This design was run with modified .lib files in place of the original ASAP7 PDK's. Gate delays, capacitances and power were changed (see the excerpt below), so these are not the results of the original ASAP7. The PDK's .lef, .gds and wire RC files are unchanged.

## src/rtl/nabp_shift_accumulator.sv

```systemverilog
// nabp_shift_accumulator
// Per-projection shift scheduler for the NABP shifter. It looks up the step
// base for the projection angle, then runs a DDA-style fractional accumulator
// for a programmed number of steps. Each step hands one shift/no-shift
// decision to the shifter over a valid/ready handshake.
//
// Build option: define NABP_SHIFT_ACCU_ROUND_EN to start the accumulator at
// 0.5, which rounds shift decisions to the nearest pixel centre. With the
// macro undefined the accumulator starts at 0 and decisions truncate.
module nabp_shift_accumulator #(
    parameter int ANGLE_LENGTH   = 9,
    parameter int ACCU_PRECISION = 8,
    parameter int COUNT_WIDTH    = 8
) (
    input  logic                      clk,
    input  logic                      reset,
    input  logic                      start,
    input  logic [ANGLE_LENGTH-1:0]   angle,
    input  logic [COUNT_WIDTH-1:0]    num_steps,
    output logic                      busy,
    output logic                      done,
    output logic [ANGLE_LENGTH-1:0]   lut_angle,
    input  logic [ACCU_PRECISION:0]   sh_accu_base,
    output logic                      step_valid,
    input  logic                      step_ready,
    output logic                      shift_en,
    output logic                      sh_axis,
    output logic                      sh_dir
);

    localparam int P = ACCU_PRECISION;

    // The value 1.0 in the widened sum format; any sum at or above it carries.
    localparam logic [P+1:0] ONE = (P+2)'(1) << P;

`ifdef NABP_SHIFT_ACCU_ROUND_EN
    localparam logic [P-1:0] ACCU_INIT = {1'b1, {(P-1){1'b0}}};
`else
    localparam logic [P-1:0] ACCU_INIT = '0;
`endif

    typedef enum logic [2:0] {
        IDLE,
        LOOKUP,
        LATCH,
        RUN,
        DONE
    } state_t;

    state_t                   state;
    state_t                   state_next;
    logic [ANGLE_LENGTH-1:0]  angle_q;
    logic [COUNT_WIDTH-1:0]   cnt_max;
    logic [COUNT_WIDTH-1:0]   cnt;
    logic [P-1:0]             accu;
    logic [P:0]               base_q;
    logic [P+1:0]             sum;
    logic                     last_step;

    // Accumulator plus base, two integer bits wide so the carry is never lost.
    // Both operands are registers, so the step decision cannot depend on
    // step_ready and stays stable across a stall.
    assign sum       = {2'b00, accu} + {1'b0, base_q};
    assign last_step = (cnt == cnt_max - COUNT_WIDTH'(1));

    // State register.
    // NOTE: sequential state uses non-blocking assignments so every register
    // updates from the same pre-edge values regardless of block ordering.
    always_ff @(posedge clk) begin
        if (reset) begin
            state <= IDLE;
        end else begin
            state <= state_next;
        end
    end

    // Next-state decode and handshake outputs.
    // NOTE: every signal written here gets a default first, so no path through
    // the case statement leaves one unassigned and infers a latch.
    always_comb begin
        state_next = state;
        busy       = 1'b1;
        done       = 1'b0;
        step_valid = 1'b0;
        shift_en   = 1'b0;
        case (state)
            IDLE: begin
                busy = 1'b0;
                if (start) begin
                    state_next = LOOKUP;
                end
            end
            LOOKUP: begin
                state_next = LATCH;
            end
            LATCH: begin
                state_next = (cnt_max == '0) ? DONE : RUN;
            end
            RUN: begin
                step_valid = 1'b1;
                shift_en   = (sum >= ONE);
                if (step_ready && last_step) begin
                    state_next = DONE;
                end
            end
            DONE: begin
                done       = 1'b1;
                state_next = IDLE;
            end
            default: begin
                state_next = IDLE;
            end
        endcase
    end

    // Run parameters, LUT capture and the accumulator/step counter.
    // Everything clears on reset, so a reset mid-run leaves no trace of the
    // aborted projection on lut_angle, sh_axis or sh_dir.
    always_ff @(posedge clk) begin
        if (reset) begin
            angle_q <= '0;
            cnt_max <= '0;
            cnt     <= '0;
            accu    <= '0;
            base_q  <= '0;
        end else begin
            case (state)
                IDLE: begin
                    if (start) begin
                        angle_q <= angle;
                        cnt_max <= num_steps;
                        accu    <= ACCU_INIT;
                    end
                end
                LATCH: begin
                    base_q <= sh_accu_base;
                    cnt    <= '0;
                end
                RUN: begin
                    if (step_ready) begin
                        accu <= sum[P-1:0];
                        cnt  <= cnt + COUNT_WIDTH'(1);
                    end
                end
                default: begin
                end
            endcase
        end
    end

    // The LUT address and the shift geometry both come straight from the
    // captured angle, so they stay fixed for the whole run.
    assign lut_angle = angle_q;
    assign sh_axis   = (angle_q >= ANGLE_LENGTH'(45)) && (angle_q < ANGLE_LENGTH'(135));
    assign sh_dir    = (angle_q >= ANGLE_LENGTH'(90));

endmodule

```

## config.mk

```make
export PLATFORM = asap7
export DESIGN_NAME = nabp_shift_accumulator
export DESIGN_NICKNAME = d
export VERILOG_FILES = /design/src/rtl/nabp_shift_accumulator.sv
export SDC_FILE = /design/constraint.sdc
export NUM_CORES = 1
export LEC_CHECK = 0
export ABC_AREA = 0
export BC_NLDM_LIB_FILES = /design/modified/asap7sc7p5t_AO_RVT_FF_nldm_211120.lib /design/modified/asap7sc7p5t_INVBUF_RVT_FF_nldm_220122.lib /design/modified/asap7sc7p5t_OA_RVT_FF_nldm_211120.lib /design/modified/asap7sc7p5t_SIMPLE_RVT_FF_nldm_211120.lib /design/modified/asap7sc7p5t_SEQ_RVT_FF_nldm_220123.lib
export BUFFER_PORTS_ARGS = -buffer_cell BUFx2_ASAP7_75t_R
export CORE_MARGIN = 1.2
export CORE_UTILIZATION = 50
export CORNER = BC
export DETAILED_ROUTE_END_ITERATION = 10
export PLACE_DENSITY_LB_ADDON = 0.2
export SLEW_MARGIN = 5
export SYNTH_ARGS = -nofsm -noshare
export SYNTH_HDL_FRONTEND = slang
export SYNTH_SLANG_ARGS = --single-unit
```

## constraint.sdc

```tcl
# times in ps, capacitances in fF
create_clock -name clk -period 665 [get_ports clk]
set_input_delay 66.5 -clock clk [delete_from_list [all_inputs] [get_ports clk]]
set_output_delay 66.5 -clock clk [all_outputs]
set_load 2 [all_outputs]
```

## asap7_excerpts/config.mk

```make
# From asap7/config.mk (excerpt)
# A value set with ?= is a default, which the design's own settings replace.
export DONT_USE_CELLS          = *x1p*_ASAP7* *xp*_ASAP7*
export DONT_USE_CELLS          += SDF* ICG*
export IO_PLACER_H             ?= M4
export IO_PLACER_V             ?= M5
export MIN_ROUTING_LAYER       ?= M2
export MIN_CLK_ROUTING_LAYER   ?= M4
export MAX_ROUTING_LAYER       ?= M7
```

## asap7_excerpts/tech.lef

```lef
# From asap7/lef/asap7_tech_1x_201209.lef (excerpt)
LAYER M1
  TYPE ROUTING ;
  DIRECTION VERTICAL ;
  PITCH 0.036 ;
  WIDTH 0.018 ;
END M1
LAYER M2
  TYPE ROUTING ;
  DIRECTION HORIZONTAL ;
  WIDTH 0.018 ;
  PITCH 0.045 0.036 ;
END M2
LAYER M3
  TYPE ROUTING ;
  DIRECTION VERTICAL ;
  PITCH 0.036 ;
  WIDTH 0.018 ;
END M3
LAYER M4
  TYPE ROUTING ;
  DIRECTION HORIZONTAL ;
  PITCH 0.048 ;
  WIDTH 0.024 ;
END M4
LAYER M5
  TYPE ROUTING ;
  DIRECTION VERTICAL ;
  PITCH 0.048 ;
  WIDTH 0.024 ;
END M5
LAYER M6
  TYPE ROUTING ;
  DIRECTION HORIZONTAL ;
  PITCH 0.064 ;
  WIDTH 0.032 ;
END M6
LAYER M7
  TYPE ROUTING ;
  DIRECTION VERTICAL ;
  PITCH 0.064 ;
  WIDTH 0.032 ;
  TYPE ROUTING ;
  DIRECTION VERTICAL ;
END M7
# From asap7/lef/asap7sc7p5t_28_R_1x_220121a.lef (excerpt)
SITE asap7sc7p5t
  CLASS CORE ;
  SIZE 0.054 BY 0.270 ;
END asap7sc7p5t
```

## asap7_excerpts/setRC.tcl

```tcl
# From asap7/setRC.tcl (excerpt)
# kohm/um and fF/um, for estimates until the routed wires are extracted.
set_layer_rc -layer M2 -resistance 4.62311E-02 -capacitance 1.84542E-01
set_layer_rc -layer M3 -resistance 3.63251E-02 -capacitance 1.53955E-01
set_layer_rc -layer M4 -resistance 2.03083E-02 -capacitance 1.89434E-01
set_layer_rc -layer M5 -resistance 1.93005E-02 -capacitance 1.71593E-01
set_layer_rc -layer M6 -resistance 1.18619E-02 -capacitance 1.76146E-01
set_layer_rc -layer M7 -resistance 1.25311E-02 -capacitance 1.47030E-01
set_wire_rc -signal -resistance 3.23151E-02 -capacitance 1.73323E-01
set_wire_rc -clock -resistance 5.13971E-02 -capacitance 1.44549E-01
```

## asap7_excerpts/modified/cells.lib

```liberty
/* modified .lib: these are not the original PDK's values */
/* Excerpt of the modified library that the flow read. Cells: for some kinds of gate, the type with
   the most instances after synthesis of the first run. Some cells of the worst setup path after
   synthesis of the first run are included. Delay tables are given for some arcs of that path, cut
   to the rows and columns near its slews and loads. Of an arc's conditions, only those that set its
   delay on the path are kept. Further tables are examples, with their first few index points only.
   Units and nominal conditions, the same in each file, are given once. Everything else is left out.
   */
/* /design/modified/asap7sc7p5t_AO_RVT_FF_nldm_211120.lib (modified) */
library (asap7sc7p5t_AO_RVT_FF_nldm_211120) {
  delay_model : table_lookup;
  capacitive_load_unit (1,ff);
  leakage_power_unit : "1pW";
  time_unit : "1ps";
  voltage_unit : "1V";
  nom_voltage : 0.77;
  lu_table_template (delay_template_7x7_x1) {
    variable_1 : input_net_transition;
    variable_2 : total_output_net_capacitance;
  }
  cell (AO21x1_ASAP7_75t_R) {
    area : 0.08748;
    leakage_power () {
      value : 90.2166;
    }
    pin (Y) {
      direction : output;
      function : "(A1 * A2) + (B)";
      max_capacitance : 46.08;
      timing () {
        related_pin : "A1";
        timing_sense : positive_unate;
        timing_type : combinational;
        cell_rise (delay_template_7x7_x1) {
          index_1 ("5, 10, 20");
          index_2 ("0.72, 1.44, 2.88");
          values ( \
            "18.4582, 21.8634, 27.9626", \
            "19.7725, 23.1833, 29.2743", \
            "21.9486, 25.4217, 31.5776" \
          );
        }
      }
    }
    pin (A1) {
      direction : input;
      capacitance : 0.855611;
      rise_capacitance : 0.855611;
      fall_capacitance : 0.844004;
    }
    pin (A2) {
      direction : input;
      capacitance : 0.875159;
      rise_capacitance : 0.875159;
      fall_capacitance : 0.874921;
    }
    pin (B) {
      direction : input;
      capacitance : 0.875559;
      rise_capacitance : 0.865009;
      fall_capacitance : 0.875559;
    }
  }
}
/* /design/modified/asap7sc7p5t_INVBUF_RVT_FF_nldm_220122.lib (modified) */
library (asap7sc7p5t_INVBUF_RVT_FF_nldm_211120) {
  lu_table_template (delay_template_7x7_x1) {
    variable_1 : input_net_transition;
    variable_2 : total_output_net_capacitance;
  }
  cell (BUFx2_ASAP7_75t_R) {
    area : 0.0729;
    leakage_power () {
      value : 78.2807;
    }
    pin (Y) {
      direction : output;
      function : "A";
      max_capacitance : 92.16;
      timing () {
        related_pin : "A";
        timing_sense : positive_unate;
        timing_type : combinational;
        cell_rise (delay_template_7x7_x1) {
          index_1 ("5, 10, 20");
          index_2 ("1.44, 2.88, 5.76");
          values ( \
            "15.6563, 18.4779, 23.4812", \
            "17.5375, 20.3519, 25.3583", \
            "20.8714, 23.6682, 28.6619" \
          );
        }
      }
    }
    pin (A) {
      direction : input;
      capacitance : 0.565501;
      rise_capacitance : 0.565501;
      fall_capacitance : 0.565172;
    }
  }
  cell (INVx1_ASAP7_75t_R) {
    area : 0.04374;
    leakage_power () {
      value : 27.7238;
    }
    pin (Y) {
      direction : output;
      function : "!A";
      max_capacitance : 46.08;
      timing () {
        related_pin : "A";
        timing_sense : negative_unate;
        timing_type : combinational;
        cell_fall (delay_template_7x7_x1) {
          index_1 ("40, 80");
          index_2 ("1.44, 2.88, 5.76");
          values ( \
            "11.715, 16.8249, 24.5249", \
            "14.8725, 21.6189, 32.0642" \
          );
        }
      }
    }
    pin (A) {
      direction : input;
      capacitance : 0.799948;
      rise_capacitance : 0.799903;
      fall_capacitance : 0.799948;
    }
  }
}
/* /design/modified/asap7sc7p5t_OA_RVT_FF_nldm_211120.lib (modified) */
library (asap7sc7p5t_OA_RVT_FF_nldm_211120) {
  lu_table_template (delay_template_7x7_x1) {
    variable_1 : input_net_transition;
    variable_2 : total_output_net_capacitance;
  }
  power_lut_template (power_template_7x7_x1) {
    variable_1 : input_transition_time;
    variable_2 : total_output_net_capacitance;
  }
  cell (OA211x2_ASAP7_75t_R) {
    area : 0.11664;
    leakage_power () {
      value : 68.1194;
    }
    pin (Y) {
      direction : output;
      function : "(A1 * B * C) + (A2 * B * C)";
      max_capacitance : 92.16;
      internal_power () {
        related_pin : "C";
        when : "(!A1 * A2 * B)";
        rise_power (power_template_7x7_x1) {
          index_1 ("5, 10");
          index_2 ("1.44, 2.88");
          values ( \
            "0.234615, 0.240748", \
            "0.232439, 0.238365" \
          );
        }
      }
    }
    pin (A1) {
      direction : input;
      capacitance : 0.535754;
      rise_capacitance : 0.531273;
      fall_capacitance : 0.535754;
    }
    pin (A2) {
      direction : input;
      capacitance : 0.564715;
      rise_capacitance : 0.564366;
      fall_capacitance : 0.564715;
    }
    pin (B) {
      direction : input;
      capacitance : 0.432647;
      rise_capacitance : 0.432647;
      fall_capacitance : 0.425988;
    }
    pin (C) {
      direction : input;
      capacitance : 0.442788;
      rise_capacitance : 0.442788;
      fall_capacitance : 0.434751;
    }
  }
  cell (OA21x2_ASAP7_75t_R) {
    area : 0.10206;
    pin (Y) {
      direction : output;
      function : "(A1 * B) + (A2 * B)";
      max_capacitance : 92.16;
      timing () {
        related_pin : "A2";
        timing_sense : positive_unate;
        timing_type : combinational;
        cell_rise (delay_template_7x7_x1) {
          index_1 ("20, 40");
          index_2 ("1.44, 2.88");
          values ( \
            "19.512, 22.0697", \
            "23.2791, 25.9036" \
          );
        }
      }
    }
    pin (A1) {
      direction : input;
      capacitance : 0.612173;
      rise_capacitance : 0.604019;
      fall_capacitance : 0.612173;
    }
    pin (A2) {
      direction : input;
      capacitance : 0.642005;
      rise_capacitance : 0.642005;
      fall_capacitance : 0.641937;
    }
    pin (B) {
      direction : input;
      capacitance : 0.629958;
      rise_capacitance : 0.629958;
      fall_capacitance : 0.622959;
    }
  }
}
/* /design/modified/asap7sc7p5t_SIMPLE_RVT_FF_nldm_211120.lib (modified) */
library (asap7sc7p5t_SIMPLE_RVT_FF_nldm_250407) {
  lu_table_template (delay_template_7x7) {
    variable_1 : input_net_transition;
    variable_2 : total_output_net_capacitance;
  }
  power_lut_template (power_template_7x7) {
    variable_1 : input_transition_time;
    variable_2 : total_output_net_capacitance;
  }
  cell (AND2x2_ASAP7_75t_R) {
    area : 0.08748;
    cell_leakage_power : 60.3171;
    leakage_power () {
      value : 60.3171;
    }
    pin (Y) {
      direction : output;
      function : "(A * B)";
      max_capacitance : 92.16;
      timing () {
        related_pin : "A";
        timing_sense : positive_unate;
        timing_type : combinational;
        cell_rise (delay_template_7x7) {
          index_1 ("5, 10, 20");
          index_2 ("1.44, 2.88");
          values ( \
            "17.4452, 20.4323", \
            "18.6096, 21.5939", \
            "20.6877, 23.6878" \
          );
        }
      }
    }
    pin (A) {
      direction : input;
      capacitance : 0.803048;
      rise_capacitance : 0.803048;
      fall_capacitance : 0.787015;
    }
    pin (B) {
      direction : input;
      capacitance : 0.819356;
      rise_capacitance : 0.818117;
      fall_capacitance : 0.819356;
    }
  }
  cell (FAx1_ASAP7_75t_R) {
    area : 0.20412;
    pin (CON) {
      direction : output;
      function : "(!A * !B) + (!A * !CI) + (!B * !CI)";
      max_capacitance : 46.08;
      timing () {
        related_pin : "CI";
        timing_sense : negative_unate;
        timing_type : combinational;
        when : "(A * !B)";
        cell_fall (delay_template_7x7) {
          index_1 ("10, 20, 40, 80");
          index_2 ("1.44, 2.88");
          values ( \
            "14.5723, 20.1912", \
            "17.3955, 23.0297", \
            "22.0179, 28.6403", \
            "27.8382, 36.5658" \
          );
        }
      }
    }
    pin (SN) {
      direction : output;
      function : "(A * B * !CI) + (A * !B * CI) + (!A * B * CI) + (!A * !B * !CI)";
      max_capacitance : 46.08;
    }
    pin (A) {
      direction : input;
      capacitance : 2.92189;
      rise_capacitance : 2.92189;
      fall_capacitance : 2.9192;
    }
    pin (B) {
      direction : input;
      capacitance : 3.20603;
      rise_capacitance : 3.20136;
      fall_capacitance : 3.20603;
    }
    pin (CI) {
      direction : input;
      capacitance : 2.36134;
      rise_capacitance : 2.35813;
      fall_capacitance : 2.36134;
    }
  }
  cell (MAJx2_ASAP7_75t_R) {
    area : 0.13122;
    cell_leakage_power : 168.126;
    leakage_power () {
      value : 168.126;
    }
    pin (Y) {
      direction : output;
      function : "(A * B) + (A * C) + (B * C)";
      max_capacitance : 92.16;
    }
    pin (A) {
      direction : input;
      capacitance : 0.943927;
      rise_capacitance : 0.943927;
      fall_capacitance : 0.94349;
    }
    pin (B) {
      direction : input;
      capacitance : 1.7885;
      rise_capacitance : 1.7727;
      fall_capacitance : 1.7885;
    }
    pin (C) {
      direction : input;
      capacitance : 1.5402;
      rise_capacitance : 1.53655;
      fall_capacitance : 1.5402;
    }
  }
  cell (NAND2x1_ASAP7_75t_R) {
    area : 0.08748;
    cell_leakage_power : 73.753;
    leakage_power () {
      value : 73.753;
    }
    pin (Y) {
      direction : output;
      function : "(!A) + (!B)";
      max_capacitance : 46.08;
      timing () {
        related_pin : "A";
        timing_sense : negative_unate;
        timing_type : combinational;
        cell_rise (delay_template_7x7) {
          index_1 ("5, 10, 20");
          index_2 ("0.72, 1.44, 2.88");
          values ( \
            "7.44474, 9.36691, 13.1033", \
            "9.01822, 10.9519, 14.7137", \
            "11.8025, 14.1033, 18.0134" \
          );
        }
      }
      internal_power () {
        related_pin : "B";
        rise_power (power_template_7x7) {
          index_1 ("5, 10");
          index_2 ("0.72, 1.44");
          values ( \
            "0.391078, 0.427575", \
            "0.356686, 0.388351" \
          );
        }
      }
    }
    pin (A) {
      direction : input;
      capacitance : 1.51057;
      rise_capacitance : 1.51057;
      fall_capacitance : 1.46343;
    }
    pin (B) {
      direction : input;
      capacitance : 1.51277;
      rise_capacitance : 1.51052;
      fall_capacitance : 1.51277;
    }
  }
  cell (NOR2x1_ASAP7_75t_R) {
    area : 0.08748;
    cell_leakage_power : 37.6158;
    leakage_power () {
      value : 37.6158;
    }
    pin (Y) {
      direction : output;
      function : "(!A * !B)";
      max_capacitance : 46.08;
      timing () {
        related_pin : "A";
        timing_sense : negative_unate;
        timing_type : combinational;
        cell_rise (delay_template_7x7) {
          index_1 ("10, 20, 40");
          index_2 ("1.44, 2.88, 5.76");
          values ( \
            "12.4863, 17.1446, 26.3369", \
            "14.9263, 20.1024, 29.3806", \
            "18.2452, 24.4379, 35.0015" \
          );
        }
      }
    }
    pin (A) {
      direction : input;
      capacitance : 1.57969;
      rise_capacitance : 1.52649;
      fall_capacitance : 1.57969;
    }
    pin (B) {
      direction : input;
      capacitance : 1.60108;
      rise_capacitance : 1.60108;
      fall_capacitance : 1.59823;
    }
  }
  cell (OR2x2_ASAP7_75t_R) {
    area : 0.08748;
    cell_leakage_power : 110.003;
    leakage_power () {
      value : 110.003;
    }
    pin (Y) {
      direction : output;
      function : "(A) + (B)";
      max_capacitance : 92.16;
      timing () {
        related_pin : "A";
        timing_sense : positive_unate;
        timing_type : combinational;
        cell_rise (delay_template_7x7) {
          index_1 ("5, 10, 20");
          index_2 ("1.44, 2.88, 5.76");
          values ( \
            "20.8542, 24.2929, 30.355", \
            "23.1328, 26.5627, 32.636", \
            "27.4274, 30.8571, 36.9143" \
          );
        }
      }
    }
    pin (A) {
      direction : input;
      capacitance : 0.602825;
      rise_capacitance : 0.589587;
      fall_capacitance : 0.602825;
    }
    pin (B) {
      direction : input;
      capacitance : 0.600644;
      rise_capacitance : 0.600644;
      fall_capacitance : 0.600045;
    }
  }
  cell (XNOR2x2_ASAP7_75t_R) {
    area : 0.16038;
    cell_leakage_power : 125.036;
    leakage_power () {
      value : 125.036;
    }
    pin (Y) {
      direction : output;
      function : "(A * B) + (!A * !B)";
      max_capacitance : 92.16;
      timing () {
        related_pin : "A";
        timing_sense : non_unate;
        timing_type : combinational;
        cell_rise (delay_template_7x7) {
          index_1 ("5, 10, 20");
          index_2 ("1.44, 2.88");
          values ( \
            "20.9427, 23.2327", \
            "22.1096, 24.4051", \
            "24.152, 26.4446" \
          );
        }
      }
    }
    pin (A) {
      direction : input;
      capacitance : 1.09306;
      rise_capacitance : 1.08659;
      fall_capacitance : 1.09306;
    }
    pin (B) {
      direction : input;
      capacitance : 1.02448;
      rise_capacitance : 1.02448;
      fall_capacitance : 0.927399;
    }
  }
}
/* /design/modified/asap7sc7p5t_SEQ_RVT_FF_nldm_220123.lib (modified) */
library (asap7sc7p5t_SEQ_RVT_FF_nldm_220123) {
  lu_table_template (delay_template_7x7) {
    variable_1 : input_net_transition;
    variable_2 : total_output_net_capacitance;
  }
  power_lut_template (passive_power_template_7x1) {
    variable_1 : input_transition_time;
  }
  cell (DFFHQNx1_ASAP7_75t_R) {
    area : 0.2916;
    leakage_power () {
      value : 135.628;
    }
    pin (QN) {
      direction : output;
      function : "IQN";
      max_capacitance : 46.08;
      timing () {
        related_pin : "CLK";
        timing_sense : non_unate;
        timing_type : rising_edge;
        cell_fall (delay_template_7x7) {
          index_1 ("5, 10");
          index_2 ("2.88, 5.76");
          values ( \
            "41.9812, 50.9298", \
            "43.526, 52.4735" \
          );
        }
      }
    }
    pin (CLK) {
      direction : input;
      capacitance : 0.610752;
      rise_capacitance : 0.605415;
      fall_capacitance : 0.610752;
      internal_power () {
        when : "(!D * !QN)";
        fall_power (passive_power_template_7x1) {
          index_1 ("5, 10, 20");
          values ( \
            "0.781034, 0.774729, 0.769118" \
          );
        }
      }
    }
    pin (D) {
      direction : input;
      capacitance : 0.726979;
      rise_capacitance : 0.726979;
      fall_capacitance : 0.72453;
    }
    ff (IQN,IQNN) {
      clocked_on : "CLK";
      next_state : "!D";
    }
  }
}
```

Results with the modified .lib:
The excerpt's cells in the synthesized netlist of the first run
Instances and area: DFFHQNx1 (count 45, area of all instances 13.122 um2); OA211x2 (count 30, area of all instances 3.499 um2); INVx1 (count 29, area of all instances 1.268 um2); NAND2x1 (count 26, area of all instances 2.274 um2); OR2x2 (count 16, area of all instances 1.400 um2); OA21x2 (count 13, area of all instances 1.327 um2); BUFx2 (count 13, area of all instances 0.948 um2); AND2x2 (count 11, area of all instances 0.962 um2); NOR2x1 (count 11, area of all instances 0.962 um2); XNOR2x2 (count 9, area of all instances 1.443 um2); MAJx2 (count 6, area of all instances 0.787 um2); AO21x1 (count 6, area of all instances 0.525 um2); FAx1 (count 4, area of all instances 0.816 um2); types not in the excerpt (20) (count 55, area of all instances 6.196 um2); all cells (count 274, area of all instances 35.531 um2).

Cell delays on the worst setup path before layout of the first run
OpenSTA, ideal clock, no wires.

Kind: register to output. Clock arrival at the launching flip-flop: 0.0 ps.

Arc by arc: DFFHQNx1 (arc CLK->QN, edges rise->fall, input slew 0.0 ps, fanout 4, load capacitance 4.69 fF, cell delay 46.1 ps); NOR2x1 (arc A->Y, edges fall->rise, input slew 33.5 ps, fanout 1, load capacitance 2.36 fF, cell delay 20.9 ps); FAx1 (arc CI->CON, edges rise->fall, input slew 26.0 ps, fanout 1, load capacitance 2.36 fF, cell delay 22.6 ps); FAx1 (arc CI->CON, edges fall->rise, input slew 32.1 ps, fanout 2, load capacitance 3.16 fF, cell delay 32.7 ps); INVx1 (arc A->Y, edges rise->fall, input slew 50.4 ps, fanout 1, load capacitance 1.54 fF, cell delay 12.9 ps); MAJx2 (arc C->Y, edges fall->fall, input slew 16.4 ps, fanout 1, load capacitance 1.54 fF, cell delay 21.2 ps); MAJx2 (arc C->Y, edges fall->fall, input slew 8.9 ps, fanout 2, load capacitance 2.63 fF, cell delay 21.3 ps); MAJx2 (arc C->Y, edges fall->fall, input slew 11.6 ps, fanout 1, load capacitance 1.54 fF, cell delay 20.1 ps); MAJx2 (arc C->Y, edges fall->fall, input slew 9.1 ps, fanout 1, load capacitance 2.36 fF, cell delay 20.9 ps); FAx1 (arc CI->CON, edges fall->rise, input slew 10.8 ps, fanout 1, load capacitance 0.64 fF, cell delay 13.8 ps); OA21x2 (arc A2->Y, edges rise->rise, input slew 26.9 ps, fanout 1, load capacitance 2.00 fF, cell delay 21.8 ps).

Data arrival time: 254.3 ps. Required time: 598.5 ps. Slack: 344.2 ps.

Results with the modified .lib:
==> flow_summary_export.csv, run 1 <==
group,metric,value,unit
synthesis,yosysSeqAreaShare,0.369,
clock_network,clkTransAtPathRegs,44,ps
outcome,status,"completed",
timing,period_share,0.613,
critical_path,startpoint,"base_q[0]",
synthesis,yosys_warnings,1,
power_and_ir_drop,ir_worst_vdd,1.85,mV
drt,ant_nets,0,
clock_network,cts_setup_buffers,0,
synthesis,avgSynthCellArea,0.130,um2
floorplanning,row_count,30,
power_and_ir_drop,power_frac_seq,0.387,
place,gp_congestion,0.530,
grt,grt_use_m4,0.0218,
clock_network,cts_tree,"done",
place,io_buffer_count,44,
hold_path,hold_path.class,"input port to register",
power_and_ir_drop,p_comb_frac,0.406,
floorplanning,die_h,10.8,um
grt,grt_usage,0.0671,
floorplanning,coreArea,67.8,um2
timing,whs,29.6,ps
clock_network,clock_path_buffers,2,
grt,grt.overflow.total,0,
cells_and_area,design_area,40.2,um2
power_and_ir_drop,clockPowerShare,0.207,
grt,use_m3,0.128,
place,postPlaceCellArea,39.1,um2
timing,drv_slew,0,
drt,wl_per_cell,1.66,um
floorplanning,design.die.area,117,um2
clock_network,cts_root_buf,"BUFx2",
hold_path,min_from,"reset",
timing,tns,0,ps
timing,hold_viol,0,
drt,drt_iter0_markers,36,
cells_and_area,layout.cells.non_filler,369,
grt,top_usage_layer,"M2",
timing,fmax,2450,MHz
critical_path,cp.required,599,ps
clock_network,hold_buffers,0,
clock_network,insertion_delay,54,ps
synthesis,netlist_area,35.5,um2
critical_path,critPathArrivalTime,341,ps
timing,rsz0062_at_grt,"no",
floorplanning,io_pins,45,
grt,m2_usage,0.158,
drt,firstDrtPassIters,4,
synthesis,async_flop_share,0,
place,placed_cells,361,
critical_path,critPathCaptureType,"primary output",
floorplanning,dieWidth,10.8,um
grt,grt_pass1_wl,1020,um
grt,grt_max_degree,40,
clock_network,cts_htree_levels,2,
synthesis,synth.distinct_cells,33,
critical_path,worstPathMaxFanout,4,
cells_and_area,diodes,0,
floorplanning,initial_utilization,0.524,
power_and_ir_drop,leakagePower,0.0228,uW
critical_path,start_kind,"register",
drt,dr_total_vias,2429,
synthesis,synth_seq_cells,45,
clock_network,cts-buffers-inserted,5,
synthesis,synth-main-ff-cell,"DFFHQNx1",
cells_and_area,final_nets,342,
drt,drcViolationCount,0,
critical_path,r2r-start,"base_q[0]",
timing,period_minus_slack,408,ps
clock_network,cts_resized,0,
power_and_ir_drop,total_power,436,uW
synthesis,syn-num-nets,308,
timing,max-slew-margin-rel,0.287,
timing,tightest_slew,228,ps
power_and_ir_drop,switching_share,0.329,
timing,fin_skew,6.26,ps
power_and_ir_drop,powerDensity,10900,nW/um2
power_and_ir_drop,p_sw,144,uW
synthesis,synth_cells,274,
place,hpwl,454,um
clock_network,cts.sinks,45,
timing,finalSetupViolCount,0,
drt,post_drt_via_cell_ratio,6.58,
drt,totalWireLength,611,um
power_and_ir_drop,power.internal,292,uW
flow_run,drv_cap,0,
cells_and_area,area_growth,13.1,%
critical_path,crit_type,"register to primary output",
grt,first_global_vias,2325,
cells_and_area,final_layout_size_suffix_gt1_frac,0.479,
==> critical path: stages (launching register included) <==
cell and delay, ps:
DFFHQNx1 57, NOR2x1 22, FAx1 24, FAx1 34, INVx1 13, MAJx2 22, MAJx2 22, MAJx2 20
MAJx2 21, FAx1 14, OA21x2 20, BUFx2 18
==> path summary, 6_finish.rpt <==
path	endpoint	slack (ps)	cells after the start
min	cnt[6]	30	2
max reg2reg	accu[7]	351	11
min reg2reg	accu[1]	56	2
max	shift_en	257	11
==> synthesized netlist by cell type, types with 3 or more instances <==
cell type  count  area, um2
AND4x1         3      0.306
OR3x1          8      0.700
OA21x2        13       1.33
NOR2x1        11      0.962
FAx1           4      0.816
AO21x1         6      0.525
AOI21x1        4      0.467
OR4x1          5      0.510
AND5x1         3      0.350
XNOR2x2        9       1.44
INVx1         29       1.27
NAND2x1       26       2.27
OR2x2         16       1.40
XOR2x2         6      0.962
DFFHQNx1      45       13.1
AND2x2        11      0.962
AND3x1         8      0.700
MAJx2          6      0.787
OA211x2       30       3.50
BUFx2         13      0.948
==> final cells by class <==
| class | instances | area (um2) |
|---|---|---|
| fill | 370 | 27.6 |
| sequential | 45 | 13.1 |
| timing repair buffer | 44 | 3.21 |
| clock buffer | 7 | 1.01 |
| clock inverter | 1 | 0.0583 |
| tap | 60 | 1.75 |
| inverter | 30 | 1.33 |
| multi-input combinational | 182 | 19.7 |
==> metrics by stage <==
step / util / worst slack (ps)
final: 0.592 / 257
after global routing: 0.592 / 245
after CTS: 0.592 / 256
after detailed placement: 0.577 / 321
after global placement: 0.577 / 323
after floorplan: - / 344
==> cell families (layout without fill, tap and decap cells) <==
kind of cell	Yosys count	after routing	synth area share
buffers and inverters	47	82	0.0763
AND/OR/NAND/NOR	99	99	0.258
AO/OA/AOI/OAI	57	57	0.178
flip-flops	45	45	0.369
adder cells (fa/ha/maj)	10	10	0.0451
XOR/XNOR	16	16	0.0726
==> registers in the layout (all words and copies together) (netlist names) <==
name and flops:
cnt_max 8, cnt 8, accu 8, lut_angle 9
state 3, base_q 9
==> metal layers <==
| layer | share of wire | routed length [um] |
|---|---|---|
| M3 | 0.46 | 279 |
| M6 | 0 | 0 |
| M7 | 0 | 0 |
| M4 | 0.088 | 54 |
| M5 | 0.041 | 25 |
| M2 | 0.41 | 252 |
==> power groups by stage <==
stage / registers, uW / clock network (uW) / logic [uW]
finish: 169 / 90.2 / 177
CTS: 169 / 90.3 / 178
global route: 170 / 93.1 / 185
detailed placement: 173 / 0 / 177
global placement: 173 / 0 / 176
floorplan: 165 / 0 / 162
==> cell usage in the layout, fill, tap and decap left out <==
| master | instances |
|---|---|
| OR3x2 | 2 |
| AO21x1 | 6 |
| AND4x1 | 3 |
| XOR2x2 | 6 |
| AND5x1 | 3 |
| INVx2 | 2 |
| AND2x4 | 1 |
| INVx1 | 29 |
| OA21x2 | 13 |
| XNOR2x2 | 9 |
| AND3x2 | 1 |
| BUFx2 | 49 |
| DFFHQNx1 | 45 |
| OR2x2 | 16 |
| XNOR2x1 | 1 |
| AO32x1 | 1 |
| NAND2x1 | 26 |
| OAI22x1 | 2 |
| AND3x1 | 8 |
| NOR2x1 | 11 |
| OR5x1 | 2 |
| MAJx2 | 6 |
| OA211x2 | 30 |
| NAND3x1 | 2 |
| AND2x2 | 11 |
| BUFx16f | 2 |
| FAx1 | 4 |
| OAI21x1 | 1 |
| OR3x1 | 8 |
| AOI21x1 | 4 |
| OR4x1 | 5 |
(Power assumes the default switching activity.)
==> run 2: changes to the inputs <==
==> constraint.sdc (replaced) <==
# times in ps, capacitances in fF
create_clock -name clk -period 370 [get_ports clk]
set_input_delay 37 -clock clk [delete_from_list [all_inputs] [get_ports clk]]
set_output_delay 37 -clock clk [all_outputs]
set_load 2 [all_outputs]
Results with the modified .lib:
==> flow_summary_export.csv, run 2 (synthesized netlist as in run 1, its figures left out) <==
group,metric,value,unit
outcome,status,"completed",
clock_network,cts_htree_levels,2,
floorplanning,row_count,30,
drt,wl_per_cell,1.60,um
timing,rsz0062_at_grt,"yes",
clock_network,cts_tree,"done",
floorplanning,dieWidth,10.8,um
critical_path,cp.required,333,ps
cells_and_area,design_area,41.3,um2
cells_and_area,diodes,0,
timing,tightest_slew,162,ps
grt,first_global_vias,2289,
critical_path,r2r_cells,11,
critical_path,r2r-start,"base_q[0]",
clock_network,clock_path_buffers,2,
grt,grt_pass1_wl,979,um
hold_path,hold_path_depth,2,
drt,ant_nets,0,
hold_path,min_from,"num_steps[5]",
power_and_ir_drop,powerDensity,18500,nW/um2
timing,fmax,2720,MHz
timing,fin_skew,5.45,ps
clock_network,cts-buffers-inserted,5,
critical_path,start_kind,"register",
place,io_buffer_count,44,
grt,grt_usage,0.0651,
critical_path,rr_endpoint,"accu[7]",
floorplanning,die_h,10.8,um
drt,drcViolationCount,0,
place,gp_congestion,0.535,
drt,firstDrtPassIters,2,
clock_network,cts.sinks,45,
drt,totalWireLength,611,um
cells_and_area,mostFrequentLayoutCells,"BUFx2 (56), DFFHQNx1 (44), OA211x2 (30)",
cells_and_area,final_nets,356,
timing,period_share,0.993,
floorplanning,coreArea,67.8,um2
floorplanning,design.die.area,117,um2
hold_path,hold_path.class,"input port to register",
timing,max-slew-margin-rel,0.494,
power_and_ir_drop,leakagePower,0.0239,uW
grt,grt_max_degree,40,
place,hpwl,453,um
cells_and_area,final_common_cell,"BUFx2",
critical_path,rrSetupSlack,66,ps
floorplanning,initial_utilization,0.524,
grt,grt.overflow.total,0,
clock_network,insertion_delay,53,ps
timing,drv_slew,0,
power_and_ir_drop,ir_worst_vdd,3.48,mV
place,postPlaceCellArea,39.4,um2
critical_path,crit_type,"register to primary output",
timing,period_minus_slack,367,ps
drt,drt_iter0_markers,57,
cells_and_area,nFillCells,374,
floorplanning,io_pins,45,
cells_and_area,final_layout_size_suffix_gt1_frac,0.508,
hold_path,min_to,"cnt_max[5]",
drt,dr_total_vias,2481,
critical_path,startpoint,"base_q[0]",
timing,hold_viol,0,
flow_run,drv_cap,0,
timing,finalSetupViolCount,0,
critical_path,worstPathMaxFanout,2,
cells_and_area,area_growth,16.2,%
cells_and_area,fin_util,0.609,
drt,post_drt_via_cell_ratio,6.48,
critical_path,critPathCaptureType,"primary output",
clock_network,cts_root_buf,"BUFx2",
clock_network,clkTransAtPathRegs,44,ps
critical_path,critPathArrivalTime,330,ps
-- run 2: how the worst max path moves through the flow --
stage / end / cells after the start / slack (ps)
floorplan: accu[7] / 11 / 67
global placement: shift_en / 11 / 57
detailed placement: shift_en / 11 / 53
CTS: shift_en / 11 / -1
global route: shift_en / 11 / -8
finish: shift_en / 11 / 3
-- run 2: routing by layer --
metal | wire length [um] | vias to the layer above | GRT usage | share of wire
M3 | 270 | 113 | 0.122 | 0.44
M5 | 31 | 0 | 0.0259 | 0.051
M4 | 45 | 34 | 0.0218 | 0.074
M7 | 0 | - | 0 | 0
M2 | 263 | 1324 | 0.149 | 0.43
M1 | - | 1010 | - | -
M6 | 0 | 0 | 0 | 0
-- run 2: critical path: stages (launching register included) --
cell	delay, ps
DFFHQNx2	56
NOR2x2	15
FAx1	21
FAx1	34
INVx1	13
MAJx2	22
MAJx2	22
MAJx2	20
MAJx2	21
FAx1	14
OA21x2	22
BUFx6f	15
-- run 2: final cells by class --
class | count | area [um2] | area share
well taps | 60 | 1.75 | 0.0424
clock inverters | 1 | 0.0875 | 0.00212
flip-flops and latches | 45 | 13.1 | 0.318
clock buffers | 7 | 0.831 | 0.0201
inverters | 30 | 1.33 | 0.0321
repair buffers | 58 | 4.39 | 0.106
multi-input cells | 182 | 19.8 | 0.479
-- run 2: what timing repair did --
action	CTS	global route
pin swaps	2	4
hold buffers	1	7
setup endpoints to repair	1	1
setup buffers	2	1
hold endpoints to repair	2	7
resized for setup	4	0
cloned	0	0
-- run 2: metrics by stage --
stage / cells / power [uW] / setup TNS (ps) / setup slack [ps] / hold WS [ps]
floorplan: 274 / 587 / 0 / 66.7 / 33.8
global placement: 364 / 623 / 0 / 56.7 / 52.3
detailed placement: 364 / 624 / 0 / 53.2 / 52.2
CTS: 375 / 767 / -1.41 / -1.41 / 0.936
global route: 383 / 788 / -8.27 / -8.27 / 0.129
finish: 383 / 765 / 0 / 2.55 / 3.66
-- run 2: power breakdown --
group | internal, uW | total, uW | switching [uW]
Clock | 71.7 | 143 | 70.9
Combinational | 177 | 318 | 141
Sequential | 256 | 304 | 47.9
